### src/rtl/updn_sweep_ctrl.sv
`default_nettype none
// ============================================================================
// Module   : updn_sweep_ctrl
// Purpose  : Drives an external up/down counter through a triangle sweep
//            Lo -> Hi -> Lo for a programmed number of passes. The counter
//            value is watched so direction reverses one step before each
//            bound, which means there is no dwell cycle at Hi or Lo.
// Ports    : clk_i, rst_i          clock, asynchronous active-high reset
//            start_i, abort_i      begin sweep (IDLE only) / synchronous stop
//            lo_bound_i, hi_bound_i, passes_i  programming, captured on Start
//            cnt_i                 counter value fed back
//            load_o, load_val_o, up_o, down_o  counter controls
//            busy_o, done_o, err_o, pass_cnt_o status
// Revision : 1.0  initial release
// ============================================================================
module updn_sweep_ctrl #(
  parameter int WIDTH  = 5,
  parameter int PASS_W = 4
) (
  input  logic              clk_i,
  input  logic              rst_i,
  input  logic              start_i,
  input  logic              abort_i,
  input  logic [WIDTH-1:0]  lo_bound_i,
  input  logic [WIDTH-1:0]  hi_bound_i,
  input  logic [PASS_W-1:0] passes_i,
  input  logic [WIDTH-1:0]  cnt_i,
  output logic              load_o,
  output logic [WIDTH-1:0]  load_val_o,
  output logic              up_o,
  output logic              down_o,
  output logic              busy_o,
  output logic              done_o,
  output logic              err_o,
  output logic [PASS_W-1:0] pass_cnt_o
);

  localparam logic [2:0] C_IDLE = 3'd0;
  localparam logic [2:0] C_LOAD = 3'd1;
  localparam logic [2:0] C_UP   = 3'd2;
  localparam logic [2:0] C_DOWN = 3'd3;
  localparam logic [2:0] C_DONE = 3'd4;

  logic [2:0]        state_q,    state_d;
  logic [WIDTH-1:0]  lo_q,       lo_d;
  logic [WIDTH-1:0]  hi_q,       hi_d;
  logic [PASS_W-1:0] passes_q,   passes_d;
  logic [PASS_W-1:0] pass_cnt_q, pass_cnt_d;
  logic              err_q,      err_d;

  // Reversal thresholds; Lo < Hi is enforced at Start so neither wraps.
  logic [WIDTH-1:0]  hi_dec;
  logic [WIDTH-1:0]  lo_inc;
  logic [PASS_W-1:0] pass_inc;
  logic              bad_prog;

  assign hi_dec   = hi_q - WIDTH'(1);
  assign lo_inc   = lo_q + WIDTH'(1);
  assign pass_inc = pass_cnt_q + PASS_W'(1);
  assign bad_prog = (lo_bound_i >= hi_bound_i) || (passes_i == '0);

  always_comb begin
    state_d    = state_q;
    lo_d       = lo_q;
    hi_d       = hi_q;
    passes_d   = passes_q;
    pass_cnt_d = pass_cnt_q;
    err_d      = 1'b0;
    case (state_q)
      C_IDLE: begin
        // Abort dominates a simultaneous Start: nothing happens at all.
        if (start_i && !abort_i) begin
          if (bad_prog) begin
            err_d = 1'b1;
          end else begin
            lo_d       = lo_bound_i;
            hi_d       = hi_bound_i;
            passes_d   = passes_i;
            pass_cnt_d = '0;
            state_d    = C_LOAD;
          end
        end
      end
      C_LOAD: begin
        state_d = abort_i ? C_IDLE : C_UP;
      end
      C_UP: begin
        if (abort_i) begin
          state_d = C_IDLE;
        end else if (cnt_i == hi_dec) begin
          state_d = C_DOWN;
        end
      end
      C_DOWN: begin
        // An abort on the final step of a pass leaves Pass_Cnt untouched.
        if (abort_i) begin
          state_d = C_IDLE;
        end else if (cnt_i == lo_inc) begin
          pass_cnt_d = pass_inc;
          state_d    = (pass_inc == passes_q) ? C_DONE : C_UP;
        end
      end
      C_DONE: begin
        state_d = C_IDLE;
      end
      default: begin
        state_d = C_IDLE;
      end
    endcase
  end

  always_ff @(posedge clk_i or posedge rst_i) begin
    if (rst_i) begin
      state_q    <= C_IDLE;
      lo_q       <= '0;
      hi_q       <= '0;
      passes_q   <= '0;
      pass_cnt_q <= '0;
      err_q      <= 1'b0;
    end else begin
      state_q    <= state_d;
      lo_q       <= lo_d;
      hi_q       <= hi_d;
      passes_q   <= passes_d;
      pass_cnt_q <= pass_cnt_d;
      err_q      <= err_d;
    end
  end

  assign load_o     = (state_q == C_LOAD);
  assign up_o       = (state_q == C_UP);
  assign down_o     = (state_q == C_DOWN);
  assign busy_o     = load_o | up_o | down_o;
  assign done_o     = (state_q == C_DONE);
  assign err_o      = err_q;
  assign load_val_o = lo_q;
  assign pass_cnt_o = pass_cnt_q;

endmodule
`default_nettype wire

### config.mk
export PLATFORM = ihp-sg13g2
export DESIGN_NAME = updn_sweep_ctrl
export DESIGN_NICKNAME = d
export VERILOG_FILES = /design/src/rtl/updn_sweep_ctrl.sv
export SDC_FILE = /design/constraint.sdc
export NUM_CORES = 1
export LEC_CHECK = 0
export ABC_CLOCK_PERIOD_IN_PS = 3410
export CORE_UTILIZATION = 30
export CTS_BUF_LIST = sg13g2_buf_8 sg13g2_buf_16
export CTS_CLUSTER_SIZE = 7
export DETAILED_ROUTE_END_ITERATION = 12
export DONT_BUFFER_PORTS = 1
export HOLD_SLACK_MARGIN = 0.03
export MAX_ROUTING_LAYER = Metal4
export SLEW_MARGIN = 20
export SYNTH_ARGS = -nofsm -noshare
export SYNTH_HDL_FRONTEND = slang
export SYNTH_SLANG_ARGS = --single-unit
### constraint.sdc
create_clock -name clk_i -period 3.41 [get_ports clk_i]
set_clock_uncertainty 0.1 [all_clocks]
set_input_delay 0.682 -clock clk_i [delete_from_list [all_inputs] [get_ports clk_i]]
set_output_delay 0.682 -clock clk_i [all_outputs]
set_load 0.005 [all_outputs]
Word-level counts from Yosys, hierarchy flattened
Index checks and enable logic that the tools add are counted.
W data, S select, Z words.
{ "word_totals": {"register_bits": 22, "inputBits": 23, "output_inout_bits": 15} }
{ "classes": {"add_sub_neg": 3, "magnitude_cmp": 1, "n_eq_ne": 13, "n_mux": 17, "bitwise": 3, "n_reduce_logical": 9} }
{ "ops": {"columns": ["cell", "count"], "rows": [
  ["$mux W3", 7],
  ["$mux W4", 4],
  ["$pmux W3 S4", 1],
  ["$eq A5 B5 Y1", 2],
  ["$pmux W4 S2", 1],
  ["$eq A3 B2 Y1 const B", 2],
  ["$ne A2 B2 Y1 const B", 3],
  ["$ne A3 B2 Y1 const B", 2],
  ["$add A5 B1 Y5 const B", 1],
  ["$ge A5 B5 Y1", 1],
  ["$reduce_and A5 Y1", 1],
  ["$sub A5 B1 Y5 const B", 1],
  ["$add A4 B1 Y4 const B", 1],
  ["$eq A4 B4 Y1", 1],
  ["$logic_not A4 Y1", 1],
  ["$reduce_and A4 Y1", 1],
  ["$eq A3 B1 Y1 const B", 1],
  ["$eq A3 B3 Y1 const B", 1],
  ["$logic_not A3 Y1", 1],
  ["$mux W1", 3],
  ["$reduce_and A3 Y1", 1],
  ["$mux W2", 1],
  ["$ne A2 B1 Y1 const B", 1],
  ["$or A1 B1 Y1", 2],
  ["5 further kinds", 5]
]} }

Longest topological paths before layout
Gate-level depths: netlist (run 1).
{ "logic_depth": {"word_depth": 6, "mapped_depth": 6} }

Least setup slack after synthesis (run 1)
OpenSTA, ideal clock, no wires.
{ "synth_timing": {"path_type": "input port to flip-flop", "from": "input abort_i", "to": "register hi_q[1]", "setup_ps": 122, "arrival_ps": 1423, "t_required_ps": 3188, "slack_ps": 1765, "cell_stages": 6, "cell_sequence": "nor4_2 > nand4_1 > a21oi_2 > and2_2 > buf_8 > mux2_1"} }
{ "synth_between": {"elab_chain_len": 3} }
{ "synth_lines": {"columns": ["item", "line", "text"], "rows": [
  ["start: declaration", "23", "input logic abort_i,"],
  ["$logic_not A1 Y1", "72", "if (start_i && !abort_i) begin"],
  ["$logic_and A1 B1 Y1", "72", null],
  ["$reduce_and A3 Y1 (no source line)", null, null],
  ["end signal: assignment", "123", "hi_q <= hi_d;"],
  ["end: declaration", "46", "logic [WIDTH-1:0] hi_q, hi_d;"]
]} }
Every way passes these cells.
A chain may end at the register's enable or synchronous reset.

Worst setup path after layout (run 1)
{ "layout_timing": {"from": "input abort_i", "to": "register hi_q[4]"} }
The elaborated chain is that of the path after synthesis.

==> flow_metrics.py, run 1 <==
metrics = {
    "yosys": {
        "synth_commonest_cells": "dfrbpq_1 (22), mux2_1 (16), inv_1 (15)",
        "synthCells": 155,
        "ys_seq_area_frac": 0.417,
        "yosys.area_share.simple": 0.259,
        "syn_avg_cell_area_um2": 16.7,
        "syn_nets": 178,
        "yosysTopAreaCellShare": 0.417,
        "ys.warnings.count": 1,
        "synth_area_leaders": "dfrbpq_1 (42%), mux2_1 (11%), xnor2_1 (5.6%)",
        "synth_area_um2": 2580,
        "synth_comb_area_leader": "simple AND/OR/NAND/NOR gates",
        "synth_top_area_cell": "dfrbpq_1",
        "synthMuxAreaShare": 0.112,
        "synth_seq_cells": 22,
        "synth-main-ff-cell": "dfrbpq_1",
        "synth_most_common_cell": "dfrbpq_1",
        "yosys.area_share.xor_xnor": 0.0730,
        "synth_compound_area_frac": 0.0976,
        "yosysUniqueCellTypes": 31,
    },
    "timing": {
        "worst_pin_slew_ns": 0.230,
        "rsz0062_at_grt": "false",
        "fmax_mhz": 552,
        "slew_headroom": 0.908,
        "tns_ns": 0,
        "drv_fanout": 0,
        "fin_crit_sh": 0.532,
        "setup_viol": 0,
        "min_period_ns": 1.81,
        "report.final.slew_viol_count": 0,
        "final_hold_viol_count": 0,
    },
    "floorplan": {
        "rows": 24,
        "initial_utilization": 0.309,
        "boundaryPins": 38,
        "die-area_um2": 16300,
        "die_x_um": 128,
        "core_area_um2": 8360,
        "n_tap_cell": 0,
        "die_h_um": 128,
    },
    "placement": {
        "gp_congestion": 0.625,
        "port_buffers": 0,
        "dp_hpwl_mm": 4.34,
        "place_area_um2": 2590,
    },
    "clock_tree": {
        "htreeDepth": 2,
        "cts_tree": "built",
        "clock_latency_ns": 0.14,
        "clock-sinks": 22,
        "post-cts-setup-buffers": 0,
        "cts_resized": 0,
        "cts_buffers": 5,
        "path_clk_slew_ns": 0.03,
        "cts.path.max_buffers": 2,
        "root_buffer": "buf_8",
        "ctsHoldBuffers": 0,
    },
    "setup_path": {
        "arrival_ns": 1.74,
        "r2r_cells": 6,
        "r2r-start": "state_q[2]",
        "critPathLaunch": "abort_i",
        "worstPathRequired_ns": 3.34,
        "crit_path_start_kind": "input port",
        "regToRegSetupSlack_ns": 1.84,
        "endpoint_kind": "flip-flop",
        "worstReg2RegEnd": "hi_q[4]",
        "critPathKind": "input port to flip-flop",
        "endpoint": "hi_q[4]",
        "critPathMaxFanout": 8,
    },
    "drt": {
        "avgRoutedWirePerCell_um": 31.4,
        "wl_metal4_um": 30,
        "first_pass_iters": 4,
        "postRouteAntennaNets": 0,
        "avgViaCountPerCell": 6.88,
        "via_count": 1135,
        "wl_metal3_mm": 2.52,
        "drc": 0,
        "dr.first_iter.drc_count": 68,
        "wirelength_mm": 5.19,
        "drt-metal2-wl_mm": 2.64,
    },
    "final_layout": {
        "syn_to_final_growth_pct": 5.20,
        "layout-drive-gt1-share": 0.0667,
        "diodes": 0,
        "design_area_um2": 2720,
        "nets": 188,
    },
    "global_routing": {
        "overflow": 0,
        "grt_max_degree": 9,
        "antenna_found_initial": 0,
        "grt_pass1_wl_mm": 8.18,
        "track_usage": 0.0656,
        "grt_pass1_vias": 1185,
    },
    "hold_path": {
        "hold_class": "flip-flop to flip-flop",
        "hold_depth": 1,
    },
    "power": {
        "internal_power_uw": 670,
        "ir_drop_v": 0.00187,
        "p_per_area_nw_per_um2": 325,
        "p_seq_frac": 0.581,
        "power.switching_uw": 214,
        "clock_power_share": 0.198,
        "power_frac_comb": 0.221,
        "power_switching_share": 0.242,
        "power_leakage_nw": 361,
    },
    "status": {
        "status": "finished clean",
    },
    "flow_run": {
        "drv_cap": 0,
    },
}
-- layout by cell type, fill, tap and decap left out, types with 2 or more instances in the layout --
| cell | synthesis | layout |
|---|---|---|
| buf_1 | 0 | 4 |
| nand2_1 | 4 | 4 |
| nor3_1 | 4 | 4 |
| a221oi_1 | 6 | 6 |
| nor4_2 | 2 | 2 |
| a21oi_1 | 5 | 5 |
| nor2b_1 | 14 | 14 |
| inv_1 | 15 | 17 |
| dfrbpq_1 | 22 | 22 |
| or4_1 | 2 | 2 |
| mux2_1 | 16 | 16 |
| and4_1 | 2 | 2 |
| nand2b_1 | 3 | 3 |
| buf_8 | 1 | 5 |
| xor2_1 | 3 | 3 |
| nand3b_1 | 4 | 4 |
| and2_1 | 4 | 4 |
| nor2_1 | 7 | 7 |
| nor4_1 | 4 | 4 |
| a21o_1 | 2 | 2 |
| nand4_1 | 6 | 6 |
| xnor2_1 | 10 | 10 |
| o21ai_1 | 6 | 6 |
| nand3_1 | 5 | 5 |
-- worst min path at each step --
stage | startpoint | slack, ns | end
6_report | passes_q[0] | 0.22 | passes_q[0]
5_1_grt | passes_q[0] | 0.24 | passes_q[0]
4_1_cts | passes_q[0] | 0.23 | passes_q[0]
3_5_place_dp | passes_q[0] | 0.22 | passes_q[0]
3_3_place_gp | passes_q[0] | 0.22 | passes_q[0]
2_1_floorplan | passes_q[0] | 0.21 | passes_q[0]
-- critical path, stage by stage --
cell,delay [ns]
nor4_2,0.14
nand4_1,0.18
a21oi_2,0.13
and2_2,0.17
buf_1,0.22
mux2_1,0.21
-- cell type report --
class                   count  area [um^2]
clock buffers               5          118
clock inverters             2         10.9
flip-flops and latches     22         1080
multi-input cells         117         1400
inverters                  15         81.6
repair buffers              4         29.0
fillers                   562         5640
-- power groups by stage --
stage	logic [mW]	clock network, mW	registers (mW)
3_3_place_gp	0.190	0	0.520
3_5_place_dp	0.193	0	0.522
5_1_grt	0.218	0.187	0.527
2_1_floorplan	0.168	0	0.495
6_report	0.196	0.175	0.514
4_1_cts	0.194	0.176	0.519
-- sequential cells by signal (all words and copies together), names as in the netlist --
| signal | flops |
|---|---|
| load_val_o | 5 |
| err_o | 1 |
| hi_q | 5 |
| pass_cnt_o | 4 |
| passes_q | 4 |
| state_q | 3 |
-- per-layer routing --
metal / up-vias / part of all wire / track usage
Metal1: 598 / - / -
Metal2: 527 / 0.51 / 0.116
Metal3: 10 / 0.48 / 0.0771
Metal5: - / 0 / -
Metal4: 0 / 0.0058 / 0
-- kinds of logic after synthesis --
logic type	after synthesis
and+or+nand+nor	66
AOI/OAI and AO/OA	22
DFF	22
muxes	16
buffers and inverters	16
xor gates and xnor gates	13
-- metrics by stage --
step | setup slack, ns | cells | util | hold WS (ns) | power [mW]
floorplan | 1.76 | 155 | - | 0.207 | 0.663
finish | 1.60 | 165 | 0.325 | 0.225 | 0.884
global route | 1.53 | 165 | 0.325 | 0.241 | 0.933
global placement | 1.51 | 158 | 0.310 | 0.221 | 0.710
detailed placement | 1.46 | 158 | 0.310 | 0.222 | 0.715
CTS | 1.60 | 165 | 0.325 | 0.229 | 0.889
No activity file was read; power rests on OpenSTA's default activity.
==> inputs of run 2 (changes only) <==
Settings changed: ABC_CLOCK_PERIOD_IN_PS 3410 to 1600.
Clock period 3.41 ns to 1.6 ns, I/O delays scaled along.
==> run 2 against run 1 <==
  * Setup slack worse by 1.5 ns
  * Die area stayed put
  * Worst hold slack worse by 0.054 ns
  * Global-route usage hardly changed
  * Total power is 110% higher
  * Largest cell class unchanged
  * Wire length is 0.44% higher
  * Sequential share of layout area hardly changed
  * First-iteration DRC count is 25% lower
  * Largest power group unchanged
  * Critical path depth stayed put
  * Clock-buffer cell count stayed put
==> flow_metrics.py, run 2 (synthesis results as in run 1) <==
metrics = {
    "timing": {
        "drv_fanout": 0,
        "timing.hold.ws_ns": 0.171,
        "rsz0062_at_grt": "false",
        "report.final.slew_viol_count": 0,
        "slew_headroom": 0.902,
        "worst_pin_slew_ns": 0.246,
        "final_hold_viol_count": 0,
        "setup_ws_ns": 0.129,
        "setup_viol": 0,
        "tns_ns": 0,
        "min_period_ns": 1.47,
        "fin_crit_sh": 0.919,
        "fmax_mhz": 680,
    },
    "floorplan": {
        "initial_utilization": 0.309,
        "n_tap_cell": 0,
        "die-area_um2": 16300,
        "rows": 24,
        "core_area_um2": 8360,
        "die_x_um": 128,
        "boundaryPins": 38,
        "die_h_um": 128,
    },
    "clock_tree": {
        "clock-sinks": 22,
        "cts_buffers": 5,
        "root_buffer": "buf_8",
        "post-cts-setup-buffers": 0,
        "htreeDepth": 2,
        "cts_resized": 0,
        "path_clk_slew_ns": 0.03,
        "cts_tree": "built",
        "clock_latency_ns": 0.14,
        "cts.path.max_buffers": 2,
        "ctsHoldBuffers": 0,
    },
    "setup_path": {
        "endpoint_kind": "flip-flop",
        "worstPathRequired_ns": 1.52,
        "arrival_ns": 1.39,
        "critPathKind": "flip-flop to flip-flop",
        "crit_path_start_kind": "flip-flop",
        "critPathMaxFanout": 7,
    },
    "final_layout": {
        "layout_common_cells": "dfrbpq_1 (22), inv_1 (17), mux2_1 (16), nor2b_1 (14), xnor2_1 (10)",
        "final_common_cell": "dfrbpq_1",
        "diodes": 0,
        "finalNonFillerCells": 165,
        "layout-drive-gt1-share": 0.0727,
        "syn_to_final_growth_pct": 5.27,
        "nets": 188,
    },
    "drt": {
        "dr.first_iter.drc_count": 51,
        "avgRoutedWirePerCell_um": 31.6,
        "wl_metal4_um": 140,
        "via_count": 1134,
        "drc": 0,
        "highest_layer": "Metal4",
        "drt-metal2-wl_mm": 2.58,
        "avgViaCountPerCell": 6.87,
        "wirelength_mm": 5.21,
        "first_pass_iters": 4,
        "postRouteAntennaNets": 0,
        "wl_metal3_mm": 2.49,
    },
    "global_routing": {
        "track_usage": 0.0657,
        "grt_pass1_vias": 1181,
        "antenna_found_initial": 0,
        "overflow": 0,
        "grt_pass1_wl_mm": 8.10,
        "grt_max_degree": 9,
    },
    "power": {
        "p_per_area_nw_per_um2": 695,
        "ir_drop_v": 0.00629,
        "report.power.total_mw": 1.89,
        "power_leakage_nw": 363,
    },
    "status": {
        "status": "finished clean",
    },
    "placement": {
        "dp_hpwl_mm": 4.37,
        "pre_cts_slack_ns": 0.0847,
        "dp.cells": 158,
        "gp_congestion": 0.631,
        "port_buffers": 0,
    },
    "hold_path": {
        "hold_class": "input port to flip-flop",
    },
    "flow_run": {
        "drv_cap": 0,
    },
}
## run 2: changes by cell type in the layout (fill, tap and decap cells not counted)
cell | before | now
buf_1 | 4 | 3
buf_2 | 0 | 1
## run 2: path summary, 6_finish.rpt
kind	start	end	slack, ns	cells after the start
max	state_q[2]	load_val_o[4]	0.13	6
min	start_i	err_o	0.17	2
max reg2reg	state_q[2]	load_val_o[4]	0.13	6
min reg2reg	passes_q[1]	passes_q[1]	0.23	1
max in group asynchronous	rst_i	load_val_o[0]	0.72	2
min in group asynchronous	rst_i	hi_q[2]	0.36	1
## run 2: per-stage QoR
step	area [um^2]	utilization
finish	2720	0.325
detailed placement	2590	0.310
global placement	2590	0.310
CTS	2720	0.325
global route	2720	0.325
floorplan	2580	-
## run 2: layout make-up
type,instances,area (um^2)
clock inverters,2,10.9
clock buffers,5,118
inverters,15,81.6
fillers,559,5640
multi-input cells,117,1400
flip-flops and latches,22,1080
repair buffers,4,30.8
## run 2: where the power goes
part           switching (mW)  internal [mW]
Sequential              0.129          0.963
Combinational           0.191          0.232
Clock                   0.140          0.234
## run 2: critical path, stage by stage, from the launching register on
cell and delay [ns]:
dfrbpq_1 0.23, nor4_2 0.21, nand4_1 0.17, a21oi_2 0.12, and2_2 0.20, buf_2 0.15, mux2_1 0.17
## run 2: per-layer routing
metal   GRT usage  vias up
Metal1          -      592
Metal2      0.112      511
Metal3     0.0793       31
Metal4    0.00147        0
Metal5          -        -
==> inputs of run 3 (changes only) <==
Settings changed: ABC_AREA from default to 1.
==> run 3 against run 2 <==
  * Synthesized cell count up 23%
  * Via count up 2.2%
  * Die area down 1.0%
  * First-iteration DRC count down 37%
  * Total power up 8.3%
  * Non-clock buffer count up 3
  * Cell area down 1.3%
  * Critical endpoint is now pass_cnt_o[3]
  * Highest routed layer unchanged
==> flow_metrics.py, run 3 <==
metrics = {
    "yosys": {
        "synthCells": 191,
        "synth_area_leaders": "dfrbpq_1 (42%), nand2_1 (14%), xnor2_1 (6.3%)",
        "ys_seq_area_frac": 0.423,
        "yosysTopAreaCellShare": 0.423,
        "synth-main-ff-cell": "dfrbpq_1",
        "synth_seq_cells": 22,
        "yosysUniqueCellTypes": 22,
        "syn_nets": 214,
        "syn_avg_cell_area_um2": 13.3,
        "synth_commonest_cells": "nand2_1 (50), inv_1 (23), dfrbpq_1 (22)",
        "synth_area_um2": 2550,
        "synth_top_area_cell": "dfrbpq_1",
        "ys.warnings.count": 1,
        "synth_most_common_cell": "nand2_1",
    },
    "drt": {
        "avgViaCountPerCell": 5.74,
        "first_pass_iters": 3,
        "dr.first_iter.drc_count": 32,
        "wirelength_mm": 4.62,
        "avgRoutedWirePerCell_um": 22.8,
        "postRouteAntennaNets": 0,
        "drc": 0,
        "via_count": 1159,
    },
    "flow_run": {
        "drv_cap": 0,
    },
    "hold_path": {
        "hold_class": "input port to flip-flop",
    },
    "final_layout": {
        "final_common_cell": "nand2_1",
        "layout-drive-gt1-share": 0.0545,
        "nets": 225,
        "diodes": 0,
        "syn_to_final_growth_pct": 5.34,
        "design_area_um2": 2680,
        "layout_common_cells": "nand2_1 (50), inv_1 (25), dfrbpq_1 (22), nor2_1 (21), o21ai_1 (12)",
    },
    "timing": {
        "setup_viol": 0,
        "tns_ns": 0,
        "final_hold_viol_count": 0,
        "report.final.slew_viol_count": 0,
        "worst_pin_slew_ns": 0.285,
        "fin_crit_sh": 0.851,
        "drv_fanout": 0,
        "fmax_mhz": 734,
        "slew_headroom": 0.886,
        "rsz0062_at_grt": "false",
        "min_period_ns": 1.36,
    },
    "clock_tree": {
        "cts_tree": "built",
        "cts_resized": 0,
        "htreeDepth": 2,
        "path_clk_slew_ns": 0.03,
        "clock-sinks": 22,
        "cts.path.max_buffers": 2,
        "cts_buffers": 5,
        "root_buffer": "buf_8",
        "ctsHoldBuffers": 0,
        "post-cts-setup-buffers": 0,
        "clock_latency_ns": 0.15,
    },
    "global_routing": {
        "grt_pass1_wl_mm": 7.24,
        "grt_max_degree": 9,
        "track_usage": 0.0595,
        "overflow": 0,
        "grt_pass1_vias": 1209,
        "antenna_found_initial": 0,
    },
    "placement": {
        "place_area_um2": 2550,
        "gp_congestion": 0.625,
        "dp_hpwl_mm": 3.85,
        "port_buffers": 0,
    },
    "floorplan": {
        "rows": 24,
        "n_tap_cell": 0,
        "die-area_um2": 16200,
        "boundaryPins": 38,
        "die_h_um": 127,
        "initial_utilization": 0.306,
        "core_area_um2": 8320,
        "die_x_um": 127,
    },
    "setup_path": {
        "arrival_ns": 1.29,
        "cp_slowest_stage_delay_ns": 0.27,
        "crit_buf_inv": 0,
        "cpLargestDelayFamily": "simple AND/OR/NAND/NOR gates",
        "slowest_stage": "nand4_1",
        "endpoint_kind": "flip-flop",
        "crit_path_start_kind": "flip-flop",
        "path_cells": "nand3_1 -> nor2_1 -> xnor2_1 -> nor2_1 -> nand4_1 -> nand2_2 -> nand2_1 -> nand2_1",
        "critPathMaxFanout": 6,
        "worstPathRequired_ns": 1.53,
        "critPathKind": "flip-flop to flip-flop",
    },
    "power": {
        "power_leakage_nw": 357,
        "p_per_area_nw_per_um2": 763,
        "ir_drop_v": 0.00857,
    },
    "status": {
        "status": "finished clean",
    },
}
run 3: cell types whose count changed after synthesis, moves of 8 or more:
cell	previous run	this run
nand2_1	4	50
nor2_1	7	21
mux2_1	16	3
nor2b_1	14	5
inv_1	15	23
run 3: area by class of cell:
class                   instances  area [um^2]
clock inverters                 2         10.9
flip-flops and latches         22         1080
multi-input cells             143         1300
clock buffers                   5          118
repair buffers                  7         52.6
inverters                      23          125
fillers                       575         5630
run 3: final timing paths:
path	from	to	slack (ns)	depth (start not counted)
worst max-delay path	load_val_o[1]	pass_cnt_o[3]	0.24	8
worst min-delay path	hi_bound_i[1]	hi_q[1]	0.19	2
worst max register to register	load_val_o[1]	pass_cnt_o[3]	0.24	8
worst min register to register	hi_q[4]	hi_q[4]	0.20	2
max in group asynchronous	rst_i	state_q[2]	0.72	2
min in group asynchronous	rst_i	err_o	0.38	1
run 3: per-layer routing:
| layer | routed length (um) | track usage | up-vias |
|---|---|---|---|
| Metal5 | 0 | - | - |
| Metal4 | 52 | 0.00178 | 0 |
| Metal3 | 2170 | 0.0703 | 8 |
| Metal2 | 2390 | 0.103 | 502 |
| Metal1 | - | - | 649 |
run 3: power by group:
part,switching [mW],internal (mW)
clock,0.144,0.234
combinational,0.283,0.233
sequential,0.133,1.02
total,0.560,1.49
run 3: through the flow:
stage | total power, mW | setup slack [ns] | util | hold slack, ns | cells
6_report | 2.05 | 0.238 | 0.323 | 0.186 | 202
5_1_grt | 2.18 | 0.0604 | 0.323 | 0.181 | 202
4_1_cts | 2.06 | 0.246 | 0.323 | 0.182 | 202
3_5_place_dp | 1.68 | 0.179 | 0.307 | 0.197 | 195
3_3_place_gp | 1.68 | 0.168 | 0.307 | 0.196 | 195
2_1_floorplan | 1.56 | 0.381 | - | 0.176 | 191
run 3: cells by family (layout without fill, tap and decap cells):
| logic type | Yosys count | in the layout | synth area share |
|---|---|---|---|
| compound gates | 23 | 23 | 0.0840 |
| xor+xnor | 13 | 13 | 0.0741 |
| buf+inv | 26 | 37 | 0.0670 |
| flops | 22 | 22 | 0.423 |
| mux | 3 | 3 | 0.0214 |
| simple gates | 104 | 104 | 0.330 |
